$ cat src/rtl/p1_code_writer_pkg.sv
// Shared constants and state encoding for the code-exchange blocks.
package p1_code_writer_pkg;
  localparam int DEPTH  = 32;
  localparam int ADDR_W = 5;
  localparam int SYM_W  = 3;
  localparam logic [SYM_W-1:0] SYM_MAX = {SYM_W{1'b1}};

  typedef enum logic [1:0] {
    S_IDLE   = 2'd0,
    S_RECORD = 2'd1,
    S_SEALED = 2'd2
  } state_e;

  // Saturating +1 for a pending hold duration.
  function automatic logic [SYM_W-1:0] sat_inc(input logic [SYM_W-1:0] v);
    return (v == SYM_MAX) ? v : v + 1'b1;
  endfunction
endpackage

$ cat src/rtl/p1_code_writer_key_edge.sv
// Falling-edge detector for an active-low key; one pulse per press.
module p1_code_writer_key_edge (
  input  logic clock,
  input  logic resetn,
  input  logic key_i,
  output logic fall_o
);
  logic prev_q;

  // Track the key every cycle; released (1) after reset.
  always_ff @(posedge clock) begin
    if (!resetn) prev_q <= 1'b1;
    else         prev_q <= key_i;
  end

  assign fall_o = prev_q & ~key_i;
endmodule

$ cat src/rtl/p1_code_writer.sv
// Player-1 code writer: records hold-duration symbols, seals, and serves reads.
module p1_code_writer
  import p1_code_writer_pkg::*;
(
  input  logic              clock,
  input  logic              resetn,
  input  logic              enable,
  input  logic              user_input,
  input  logic              next_input,
  input  logic              done_input,
  input  logic              clear,
  input  logic [ADDR_W-1:0] rd_addr,
  output logic [SYM_W-1:0]  rd_data,
  output logic [ADDR_W:0]   length,
  output logic [SYM_W-1:0]  hold_level,
  output logic              sealed,
  output logic              full,
  output logic              overflow
);
  state_e            state_q, state_d;
  logic [ADDR_W:0]   length_q, length_d;
  logic [SYM_W-1:0]  hold_q, hold_d;
  logic              ovf_q, ovf_d;
  logic [SYM_W-1:0]  rd_q;
  logic              mem_we;
  logic              next_ev, done_ev;
  logic [SYM_W-1:0]  mem [DEPTH];

  p1_code_writer_key_edge u_next (
    .clock(clock), .resetn(resetn), .key_i(next_input), .fall_o(next_ev)
  );
  p1_code_writer_key_edge u_done (
    .clock(clock), .resetn(resetn), .key_i(done_input), .fall_o(done_ev)
  );

  assign full = (length_q == (ADDR_W+1)'(DEPTH));

  // Next-state: clear wins, otherwise per-state recording rules.
  always_comb begin
    state_d  = state_q;
    length_d = length_q;
    hold_d   = hold_q;
    ovf_d    = ovf_q;
    mem_we   = 1'b0;
    if (clear) begin
      state_d  = S_IDLE;
      length_d = '0;
      hold_d   = '0;
      ovf_d    = 1'b0;
    end else begin
      case (state_q)
        S_IDLE: if (enable) state_d = S_RECORD;
        S_RECORD: if (enable) begin
          if (!user_input) hold_d = sat_inc(hold_q);
          if (next_ev || done_ev) begin
            // Commit the pre-increment duration; a still-held key restarts at 1.
            if (hold_q != '0) begin
              if (!full) begin
                mem_we   = 1'b1;
                length_d = length_q + 1'b1;
              end else begin
                ovf_d = 1'b1;
              end
            end
            hold_d = user_input ? '0 : SYM_W'(1);
          end
          // Sealing an empty sequence is ignored.
          if (done_ev && (length_q != '0 || hold_q != '0)) state_d = S_SEALED;
        end
        default: ;
      endcase
    end
  end

  // State registers with synchronous active-low reset.
  always_ff @(posedge clock) begin
    if (!resetn) begin
      state_q  <= S_IDLE;
      length_q <= '0;
      hold_q   <= '0;
      ovf_q    <= 1'b0;
    end else begin
      state_q  <= state_d;
      length_q <= length_d;
      hold_q   <= hold_d;
      ovf_q    <= ovf_d;
    end
  end

  // Symbol store write; contents survive reset, length masks stale entries.
  always_ff @(posedge clock) begin
    if (mem_we) mem[length_q[ADDR_W-1:0]] <= hold_q;
  end

  // Registered read; only valid, sealed entries are visible.
  always_ff @(posedge clock) begin
    if (!resetn)
      rd_q <= '0;
    else if (state_q == S_SEALED && {1'b0, rd_addr} < length_q)
      rd_q <= mem[rd_addr];
    else
      rd_q <= '0;
  end

  assign rd_data    = rd_q;
  assign length     = length_q;
  assign hold_level = hold_q;
  assign sealed     = (state_q == S_SEALED);
  assign overflow   = ovf_q;
endmodule
$ cat config.mk
export PLATFORM = ihp-sg13g2
export DESIGN_NAME = p1_code_writer
export DESIGN_NICKNAME = d
export VERILOG_FILES = /design/src/rtl/p1_code_writer_pkg.sv /design/src/rtl/p1_code_writer_key_edge.sv /design/src/rtl/p1_code_writer.sv
export SDC_FILE = /design/constraint.sdc
export NUM_CORES = 1
export LEC_CHECK = 0
export ABC_AREA = 0
export BUFFER_PORTS_ARGS = -buffer_cell sg13g2_buf_2
export CORE_MARGIN = 20
export CORE_UTILIZATION = 40
export CTS_CLUSTER_SIZE = 8
export DETAILED_ROUTE_END_ITERATION = 8
export PLACE_DENSITY = 0.67
export SLEW_MARGIN = 30
export SYNTH_ARGS = -nofsm -noshare
export SYNTH_HDL_FRONTEND = slang
export SYNTH_SLANG_ARGS = --single-unit
$ cat constraint.sdc
create_clock -name clock -period 3.7 [get_ports clock]
set_input_delay 0.74 -clock clock [delete_from_list [all_inputs] [get_ports clock]]
set_output_delay 0.74 -clock clock [all_outputs]
set_load 0.02 [all_outputs]
# Word-level counts from Yosys, hierarchy flattened
# Memories as Yosys holds them, arrays and structs flattened. A register that Yosys moved wholly into a read port is not among the register bits.
# Cells that the tools add are included.
# classes
add_sub_neg,2
magnitude_cmp,1
eq_ne,9
n_mux,16
bitwise_logic,6
n_reduce_logical,15
# ops
op,count
$reduce_and A5 Y1,2
$mux W1,9
$mux W3,3
$reduce_and A4 Y1,2
$add A6 B1 Y6 const B,1
$eq A6 B6 Y1 const B,1
$lt A5 B6 Y1,1
$mux W2,3
$ne A2 B2 Y1 const B,3
$reduce_bool A6 Y1,1
$ne A2 B1 Y1 const B,2
$not A1 Y1,4
$pmux W2 S2,1
$add A3 B1 Y3 const B,1
$eq A3 B3 Y1 const B,1
$reduce_bool A3 Y1,1
$and A1 B1 Y1,2
$eq A2 B1 Y1 const B,1
$eq A2 B2 Y1 const B,1
$logic_and A1 B1 Y1,2
$logic_not A2 Y1,1
$logic_or A1 B1 Y1,2
$reduce_and A2 Y1,1
$reduce_bool A2 Y1,1
2 further kinds,2
# totals
reg_bits,14
ram_bits,96
inputBits,12
out_inout_bits,15
elab_cells,56
memories,1
# mem_list
memory,words,width,read_ports,rd_ports_with_merged_regs,write_ports,line,rtl
mem,32,3,1,1,1,p1_code_writer.sv:27,logic [SYM_W-1:0] mem [DEPTH];

# Depth between registers and ports, before layout
# Gate-level depths: netlist of run 1.
# depth
depth_word,9
ltp_mapped,8
ltp_nobuf,5

# Hierarchy
# A second synthesis of run 1 with hierarchy kept.
# unflattened
hier_cells,429
hier_area_um2,10189.6
# by_module_without_submodules
module,instances,cells_each,area_per_inst_um2,seq_area_each_um2
p1_code_writer,1,421,10033.6,5437.8
p1_code_writer_key_edge,2,4,78.0,49.0

# Worst setup path after synthesis of run 1
# OpenSTA, ideal clock, no wires.
# synth_timing
path_kind,input-to-reg
from,input rd_addr[2]
to,register rd_q[0] (netlist: rd_data[0]) (read register of mem)
setup_time_ns,0.123
t_arrival_ns,1.557
required_ns,3.577
path_slack_ns,2.019
path_stages,6
n_path_buf,2
cell_sequence,buf_4 > buf_4 > mux4_1 > mux4_1 > a21oi_1 > nor2_1
# synth_between
elab_chain_cells,4
# synth_rtl
element,line,rtl
"start, declared",p1_code_writer.sv:12,"input logic [ADDR_W-1:0] rd_addr,"
$lt A5 B6 Y1,p1_code_writer.sv:99,"else if (state_q == S_SEALED && {1'b0, rd_addr} < length_q)"
$logic_and A1 B1 Y1,p1_code_writer.sv:99,
$reduce_and A2 Y1 (no line),-,
$logic_not A1 Y1 (no line),-,
"end, declared",p1_code_writer.sv:24,logic [SYM_W-1:0] rd_q;
# Several ways; a longest one is shown, not always the timed one.
# A chain may end at the register's enable or synchronous reset.

# Final worst setup path of run 1
# layout_timing
from,register length_q[3] (netlist: length[3])
to,output full
# layout_between
elab_chain_cells,1
# layout_rtl
element,line,rtl
"start, declared",p1_code_writer.sv:21,"logic [ADDR_W:0] length_q, length_d;"
"start signal, assigned",p1_code_writer.sv:84,length_q <= length_d;
$eq A6 B6 Y1,p1_code_writer.sv:36,assign full = (length_q == (ADDR_W+1)'(DEPTH));
"end, declared",p1_code_writer.sv:17,"output logic full,"
# No other way between the ends.

==> results of run 1 <==
[power breakdown]
group	internal (mW)	switching [mW]
registers	1.66	0.000550
clock network	1.29	0.499
logic	0.0399	0.0371
total	2.99	0.536
[flip-flops by register name, summed over array words and instances, names as in the netlist]
signal	flops
u_next.prev_q	1
mem	96
length	6
rd_data	3
hold_level	3
state_q	2
u_done.prev_q	1
overflow	1
[cells in the final DEF, fill, tap and decap left out]
cell type | netlist | final
inv_2 | 1 | 1
buf_2 | 4 | 26
a221oi_1 | 2 | 2
nand2b_1 | 7 | 7
nor3_1 | 6 | 6
buf_1 | 9 | 29
nand4_1 | 3 | 3
mux4_1 | 26 | 26
nor4_1 | 2 | 2
nor2b_1 | 10 | 10
and4_1 | 3 | 3
buf_8 | 9 | 33
dfrbpq_1 | 113 | 113
nand2_2 | 25 | 25
a21oi_1 | 10 | 10
nand2_1 | 10 | 10
o21ai_1 | 4 | 4
nand3_1 | 6 | 6
mux2_1 | 103 | 103
buf_16 | 3 | 16
nor2_2 | 5 | 5
xor2_1 | 1 | 1
nand2b_2 | 6 | 6
tiehi | 1 | 113
nand3b_1 | 2 | 2
inv_1 | 9 | 24
nor3_2 | 7 | 7
and2_1 | 1 | 1
nor2_1 | 19 | 19
and3_2 | 1 | 1
a22oi_1 | 2 | 2
or4_1 | 1 | 1
xnor2_1 | 4 | 4
and2_2 | 1 | 1
[worst max-delay path by stage]
stage                     from         end  slack [ns]  cells after the start
finish               length[3]        full        1.67                      3
floorplan           rd_addr[2]  rd_data[0]        2.02                      6
CTS                  length[3]        full        1.67                      3
global placement    rd_addr[1]  rd_data[0]        1.58                      8
global route         length[3]        full        1.61                      3
detailed placement  rd_addr[1]  rd_data[2]        1.49                      7
[worst min-delay path, cell delays in order, from the launching register on]
cell and delay (ns):
dfrbpq_1 0.17, a21oi_1 0.04, nor2_1 0.03
[kinds of logic (layout without fill, tap and decap cells)]
group	after synthesis	in the layout	share of synthesized area, %
muxes	129	129	27.4
and+or+nand+nor	115	115	11.3
DFF	113	113	53.1
buffers and inverters	41	129	5.69
AOI/OAI and AO/OA	18	18	1.71
xor gates and xnor gates	5	5	0.697
other	1	113	0.0697
[per-layer routing]
layer | track usage (%) | up-vias | wire (um)
Metal1 | - | 1901 | -
Metal2 | 14.4 | 1618 | 9090
Metal3 | 10.3 | 47 | 8020
Metal4 | 0 | 0 | 276
Metal5 | 0 | - | 0
[through the flow]
| step | instance area (sq um) | power, mW | hold WS, ns |
|---|---|---|---|
| after floorplan | 11200 | 1.73 | 0.275 |
| after global placement | 11100 | 1.74 | 0.278 |
| after detailed placement | 11100 | 1.74 | 0.281 |
| after CTS | 12700 | 3.54 | 0.288 |
| after global routing | 12700 | 3.62 | 0.302 |
| final | 12700 | 3.52 | 0.285 |
[cell type report]
type | count | area share [%]
inverters | 10 | 0.442
clock buffers | 49 | 11.8
tie cells | 113 | 6.44
flip-flops and latches | 113 | 43.5
repair buffers | 55 | 3.51
clock inverters | 15 | 0.642
multi-input cells | 267 | 33.6
[synth_stat cells, drive strengths merged (3+ instances only)]
master / n
dfrbpq: 113
nor2b: 10
and4: 3
nand2b: 13
mux4: 26
mux2: 103
o21ai: 4
buf: 30
xnor2: 4
inv: 10
nor2: 24
nand3: 6
nand4: 3
a21oi: 10
nand2: 35
nor3: 13
==> results_dict.tcl, run 1 <==
set metrics [dict create \
    syn_avg_cell_area_sq_um 24.7 \
    drt_pre_antenna_iters 4 \
    die_w_um 201 \
    cp_data_arrival_time_ns 1.29 \
    hp-start "overflow" \
    drive_gt1_share_pct 19.5 \
    whs_path_depth 2 \
    seq_area_sq_mm 0.00554 \
    yosysSeqAreaShare_pct 53.1 \
    grt_pass1_vias 3937 \
    grt-ovfl-total 0 \
    path_cells "nor3_2 > and3_2 > buf_2" \
    syn_inst 422 \
    wl_per_cell_um 27.9 \
    hold_end "overflow" \
    ios 27 \
    synthTopCellsByArea "dfrbpq_1, mux2_1, mux4_1" \
    grt_max_degree 17 \
    slew_headroom_pct 86.5 \
    grt_pass1_wl_mm 27.2 \
    cp_slowest_cell "dfrbpq_1" \
    yosys.area.top_type_share_pct 53.1 \
    dp.cells 558 \
    cts_buffers 49 \
    gp_congestion 0.498 \
    status "finished, violations left" \
    diodes 0 \
    htreeDepth 5 \
    cts_root_buffer "buf_8" \
    drc 0 \
    clockBufferDepth 3 \
    fin_crit_sh_pct 54.9 \
    tns_ns 0 \
    fin_worst_skew_ns 0.0155 \
    timing.final.hold_violations 0 \
    core-area_sq_mm 0.0249 \
    yosysUniqueCellTypes 36 \
    max_cap_violations 0 \
    maxSlewViolCount 0 \
    cp.required_ns 2.96 \
    tightest_slew_ns 0.339 \
    yosys.area.top_type "dfrbpq_1" \
    die_height_um 201 \
    tapCellCount 0 \
    clk_latency_ns 0.37 \
    worst_slack_ns 1.67 \
    ys.flop_type "dfrbpq_1" \
    r2r_end "mem[3][1]" \
    vias 3566 \
    cts_tree "built" \
    r2r_slack_ns 2.21 \
    cts.sinks 113 \
    irDropWorstVdd_mv 2.85 \
    wl_mm 17.4 \
    multi_input_area_sq_mm 0.00428 \
    antenna_found_initial 0 \
    final_nets 621 \
    gr-usage-all-layers_pct 6.06 \
    critPathBufInv 1 \
    die-area_sq_mm 0.0406 \
    dp_hpwl_mm 13.1 \
    n_fill_cell 1338 \
    cts_setup_buffers 0 \
    r2r-start "hold_level[1]" \
    ant_nets 0 \
    final_core_util_pct 51.1 \
    viasPerCell 5.73 \
    layoutNonFillerInstCount 622 \
    cp-start-kind "flop" \
    syn_area_sq_mm 0.0104 \
    crit_type "reg -> out" \
    p_leak_nw 849 \
    row_count 41 \
    hp-class "reg -> reg" \
    dp_slack_ns 1.49 \
    setup_viol 0 \
    violations "max-fanout violations" \
    drt_iter0_drc 169 \
    slowest_delay_ns 0.30 \
    area_growth_pct 22.2 \
    drv_fanout 1 \
    ys.warnings.count 1 \
    cts_resized 0 \
    cts_hold_buf 0 \
    cellPowerDensity_mw_per_mm2 277 \
    start_util_pct 41.8 \
    crit_family "simple AND/OR/NAND/NOR gates" \
    ys_ff_latch 113 \
    fmax_mhz 492 \
    portBuffers 26 \
    path_max_fanout 8 \
    clkTransAtPathRegs_ns 0.02 \
    period_needed_ns 2.03 \
    end_kind "primary output" \
    rsz0062_at_grt "no" \
    reg2reg_depth 6 \
]
Note: power is estimated with default switching activity, not from simulation.
==> run 2: changes to the inputs <==
Clock period 3.7 ns to 2.05 ns, I/O delays scaled along.
==> results_dict.tcl, run 2 (synthesized netlist as in run 1, its figures left out) <==
set metrics [dict create \
    cts_tree "built" \
    r2r_end "mem[5][1]" \
    p_leak_nw 841 \
    max_cap_violations 0 \
    vias 3586 \
    cp-start-kind "flop" \
    end_kind "primary output" \
    setup_viol 0 \
    cellPowerDensity_mw_per_mm2 499 \
    die-area_sq_mm 0.0406 \
    timing.final.hold_violations 0 \
    r2r_slack_ns 0.62 \
    largest_reg_flops 96 \
    diodes 0 \
    clockBufferDepth 3 \
    tns_ns 0 \
    cts_root_buffer "buf_8" \
    drt_pre_antenna_iters 4 \
    cts_hold_buf 0 \
    portBuffers 26 \
    ios 27 \
    dp_hpwl_mm 13.2 \
    wl_per_cell_um 28.7 \
    cts.sinks 113 \
    worst_slack_ns 0.339 \
    layoutNonFillerInstCount 624 \
    dr_wl_metal4_um 75 \
    fin_crit_sh_pct 83.5 \
    cts_resized 0 \
    drt-metal2-wl_mm 9.98 \
    wl_mm 17.9 \
    status "finished, violations left" \
    dp_slack_ns 0.376 \
    violations "max-fanout violations" \
    dp.cells 560 \
    antenna_found_initial 0 \
    viasPerCell 5.75 \
    cp_slowest_cell "nor3_2" \
    cp.required_ns 1.64 \
    area_growth_pct 22.5 \
    critPathLaunch "length[3]" \
    fin_worst_skew_ns 0.00578 \
    drv_fanout 1 \
    r2r-start "hold_level[1]" \
    drive_gt1_share_pct 19.9 \
    path_cells "nor3_2 > and3_2 > buf_2" \
    slew_headroom_pct 87.3 \
    grt_pass1_vias 3966 \
    period_needed_ns 1.71 \
    row_count 41 \
    die_w_um 201 \
    tapCellCount 0 \
    cts_setup_buffers 0 \
    clk_latency_ns 0.37 \
    crit_type "reg -> out" \
    final_core_util_pct 51.2 \
    drt_iter0_drc 149 \
    metal3_length_mm 7.84 \
    start_util_pct 41.8 \
    placed_area_sq_mm 0.0112 \
    die_height_um 201 \
    tightest_slew_ns 0.318 \
    rsz0062_at_grt "no" \
    fmax_mhz 585 \
    cts_buffers 49 \
    irDropWorstVdd_mv 15.2 \
    path_max_fanout 8 \
    slowest_delay_ns 0.30 \
    grt_max_degree 17 \
    hold_ws_ns 0.201 \
    final_cell_mix "dfrbpq_1, tiehi, mux2_1" \
    ant_nets 0 \
    crit_end "full" \
    grt_pass1_wl_mm 27.7 \
    p_total_mw 6.37 \
    final_nets 623 \
    core-area_sq_mm 0.0249 \
    fin_area_sq_mm 0.0128 \
    hp-class "in -> reg" \
    maxSlewViolCount 0 \
    cp_data_arrival_time_ns 1.30 \
    htreeDepth 5 \
    drc 0 \
    gp_congestion 0.497 \
    reg2reg_depth 5 \
    clkTransAtPathRegs_ns 0.02 \
    gr-usage-all-layers_pct 6.23 \
    grt-ovfl-total 0 \
]
## run 2: layer usage
metal   track usage, %  part of all wire (%)  vias up
Metal3            10.0                    44       26
Metal1               -                     -     1907
Metal4               0                  0.42        2
Metal2            15.5                    56     1651
Metal5               0                 0.034        -
## run 2: layout make-up
class,instances,area [sq um]
fill,1369,12200
sequential,113,5540
multi-input combinational,267,4280
clock buffer,49,1500
tie,113,820
timing repair buffer,57,481
clock inverter,15,81.6
inverter,10,56.2
## run 2: worst min-delay path by stage
stage | startpoint | endpoint | depth (start not counted)
final | resetn | u_done.prev_q | 2
after global routing | resetn | u_done.prev_q | 2
after CTS | resetn | u_done.prev_q | 2
after detailed placement | overflow | overflow | 2
after global placement | overflow | overflow | 2
after floorplan | state_q[0] | state_q[0] | 2
## run 2: worst max-delay path, delay by kind of cell, from the launching register on
| family | cells | cell delay [ns] |
|---|---|---|
| buffers and inverters | 1 | 0.11 |
| flip-flops | 1 | 0.28 |
| AND/OR/NAND/NOR | 2 | 0.54 |
## run 2: power breakdown
part / total [mW] / internal, mW / switching (mW)
clock network: 3.24 / 2.33 / 0.908
registers: 2.99 / 2.99 / 0.00118
logic: 0.140 / 0.0732 / 0.0673
==> run 3: changes to the inputs <==
Clock period 2.05 ns to 1.6 ns, I/O delays scaled along.
==> results_dict.tcl, run 3 (synthesized netlist as in run 1, its figures left out) <==
set metrics [dict create \
    cts_tree "built" \
    ios 27 \
    path_cells "nor3_2 > and3_2 > buf_2" \
    violations "max-fanout violations" \
    critPathLaunch "length[4]" \
    cp_data_arrival_time_ns 1.15 \
    dp_hpwl_mm 13.5 \
    cts_hold_buf 0 \
    antenna_found_initial 0 \
    viasPerCell 5.73 \
    slew_headroom_pct 84.8 \
    drt_pre_antenna_iters 4 \
    drt_iter0_drc 160 \
    vias 3653 \
    irDropWorstVdd_mv 7.09 \
    area_growth_pct 23.9 \
    placed_area_sq_mm 0.0113 \
    fin_crit_sh_pct 92.0 \
    htreeDepth 5 \
    cp.required_ns 1.28 \
    diodes 0 \
    ant_nets 0 \
    fin_area_sq_mm 0.0129 \
    cp-start-kind "flop" \
    drive_gt1_share_pct 20.6 \
    grt-ovfl-total 0 \
    gp_congestion 0.495 \
    timing.final.hold_violations 0 \
    max_cap_violations 0 \
    cts.sinks 113 \
    final_nets 636 \
    status "finished, violations left" \
    die-area_sq_mm 0.0406 \
    clockBufferDepth 3 \
    wl_per_cell_um 28.6 \
    crit_type "reg -> out" \
    p_total_mw 8.16 \
    row_count 41 \
    slowest_delay_ns 0.27 \
    cellPowerDensity_mw_per_mm2 632 \
    clk_latency_ns 0.37 \
    largest_reg_flops 96 \
    grt_pass1_wl_mm 28.3 \
    path_max_fanout 7 \
    die_w_um 201 \
    cp_slowest_cell "dfrbpq_1" \
    cts_root_buffer "buf_8" \
    die_height_um 201 \
    tapCellCount 0 \
    period_needed_ns 1.47 \
    cts_setup_buffers 0 \
    cts_buffers 49 \
    fmax_mhz 679 \
    start_util_pct 41.8 \
    tightest_slew_ns 0.381 \
    drc 0 \
    p_leak_nw 840 \
    maxSlewViolCount 0 \
    rsz0062_at_grt "no" \
    final_cell_mix "dfrbpq_1, tiehi, mux2_1" \
    final_core_util_pct 51.8 \
    gr-usage-all-layers_pct 6.34 \
    tns_ns 0 \
    hp-class "in -> reg" \
    end_kind "primary output" \
    setup_viol 0 \
    hp-start "resetn" \
    core-area_sq_mm 0.0249 \
    grt_max_degree 17 \
    cts_resized 0 \
    r2r-start "hold_level[0]" \
    drv_fanout 1 \
    grt_pass1_vias 4002 \
    clkTransAtPathRegs_ns 0.02 \
    fin_worst_skew_ns 0.0101 \
    portBuffers 26 \
    wl_mm 18.2 \
]
run 3: cell types whose count changed in the layout (fill, tap and decap cells not counted), sizes merged:
cell  before  now
buf      106  119
run 3: metal layers:
layer | vias to the layer above | share of wire (%) | wire length, um | track usage (%)
Metal5 | - | 0 | 0 | 0
Metal4 | 0 | 1.7 | 311 | 0.0220
Metal3 | 47 | 43 | 7820 | 9.76
Metal2 | 1665 | 55 | 10100 | 16.3
Metal1 | 1941 | - | - | -
run 3: worst paths after layout:
| kind | slack, ns | endpoint | cells past startpoint |
|---|---|---|---|
| hold reg to reg | 0.28 | overflow | 2 |
| hold / removal | 0.12 | u_done.prev_q | 2 |
| setup / recovery | 0.13 | full | 3 |
| setup reg to reg | 0.21 | mem[8][1] | 5 |
run 3: cell type report:
| type | count | area [sq um] |
|---|---|---|
| multi-input combinational | 267 | 4280 |
| clock inverter | 15 | 81.6 |
| fill | 1341 | 12000 |
| inverter | 10 | 56.2 |
| tie | 113 | 820 |
| timing repair buffer | 70 | 633 |
| clock buffer | 49 | 1500 |
| sequential | 113 | 5540 |
run 3: critical path, delay by kind of cell (launching register included):
| family | cells | cell delay, ns |
|---|---|---|
| and+or+nand+nor | 2 | 0.40 |
| buffers and inverters | 1 | 0.11 |
| DFF | 1 | 0.27 |
run 3: power by group:
group	total [mW]	internal, mW	switching, mW
combinational	0.188	0.0995	0.0884
clock	4.14	2.98	1.15
sequential	3.83	3.83	0.00155
run 3: stage by stage:
stage               setup WS [ns]  hold WS [ns]  cells
floorplan                   0.339         0.275    534
detailed placement         0.0125         0.275    573
global placement           0.0528         0.275    573
global route               0.0439         0.117    637
finish                      0.128         0.124    637
CTS                         0.113         0.106    637
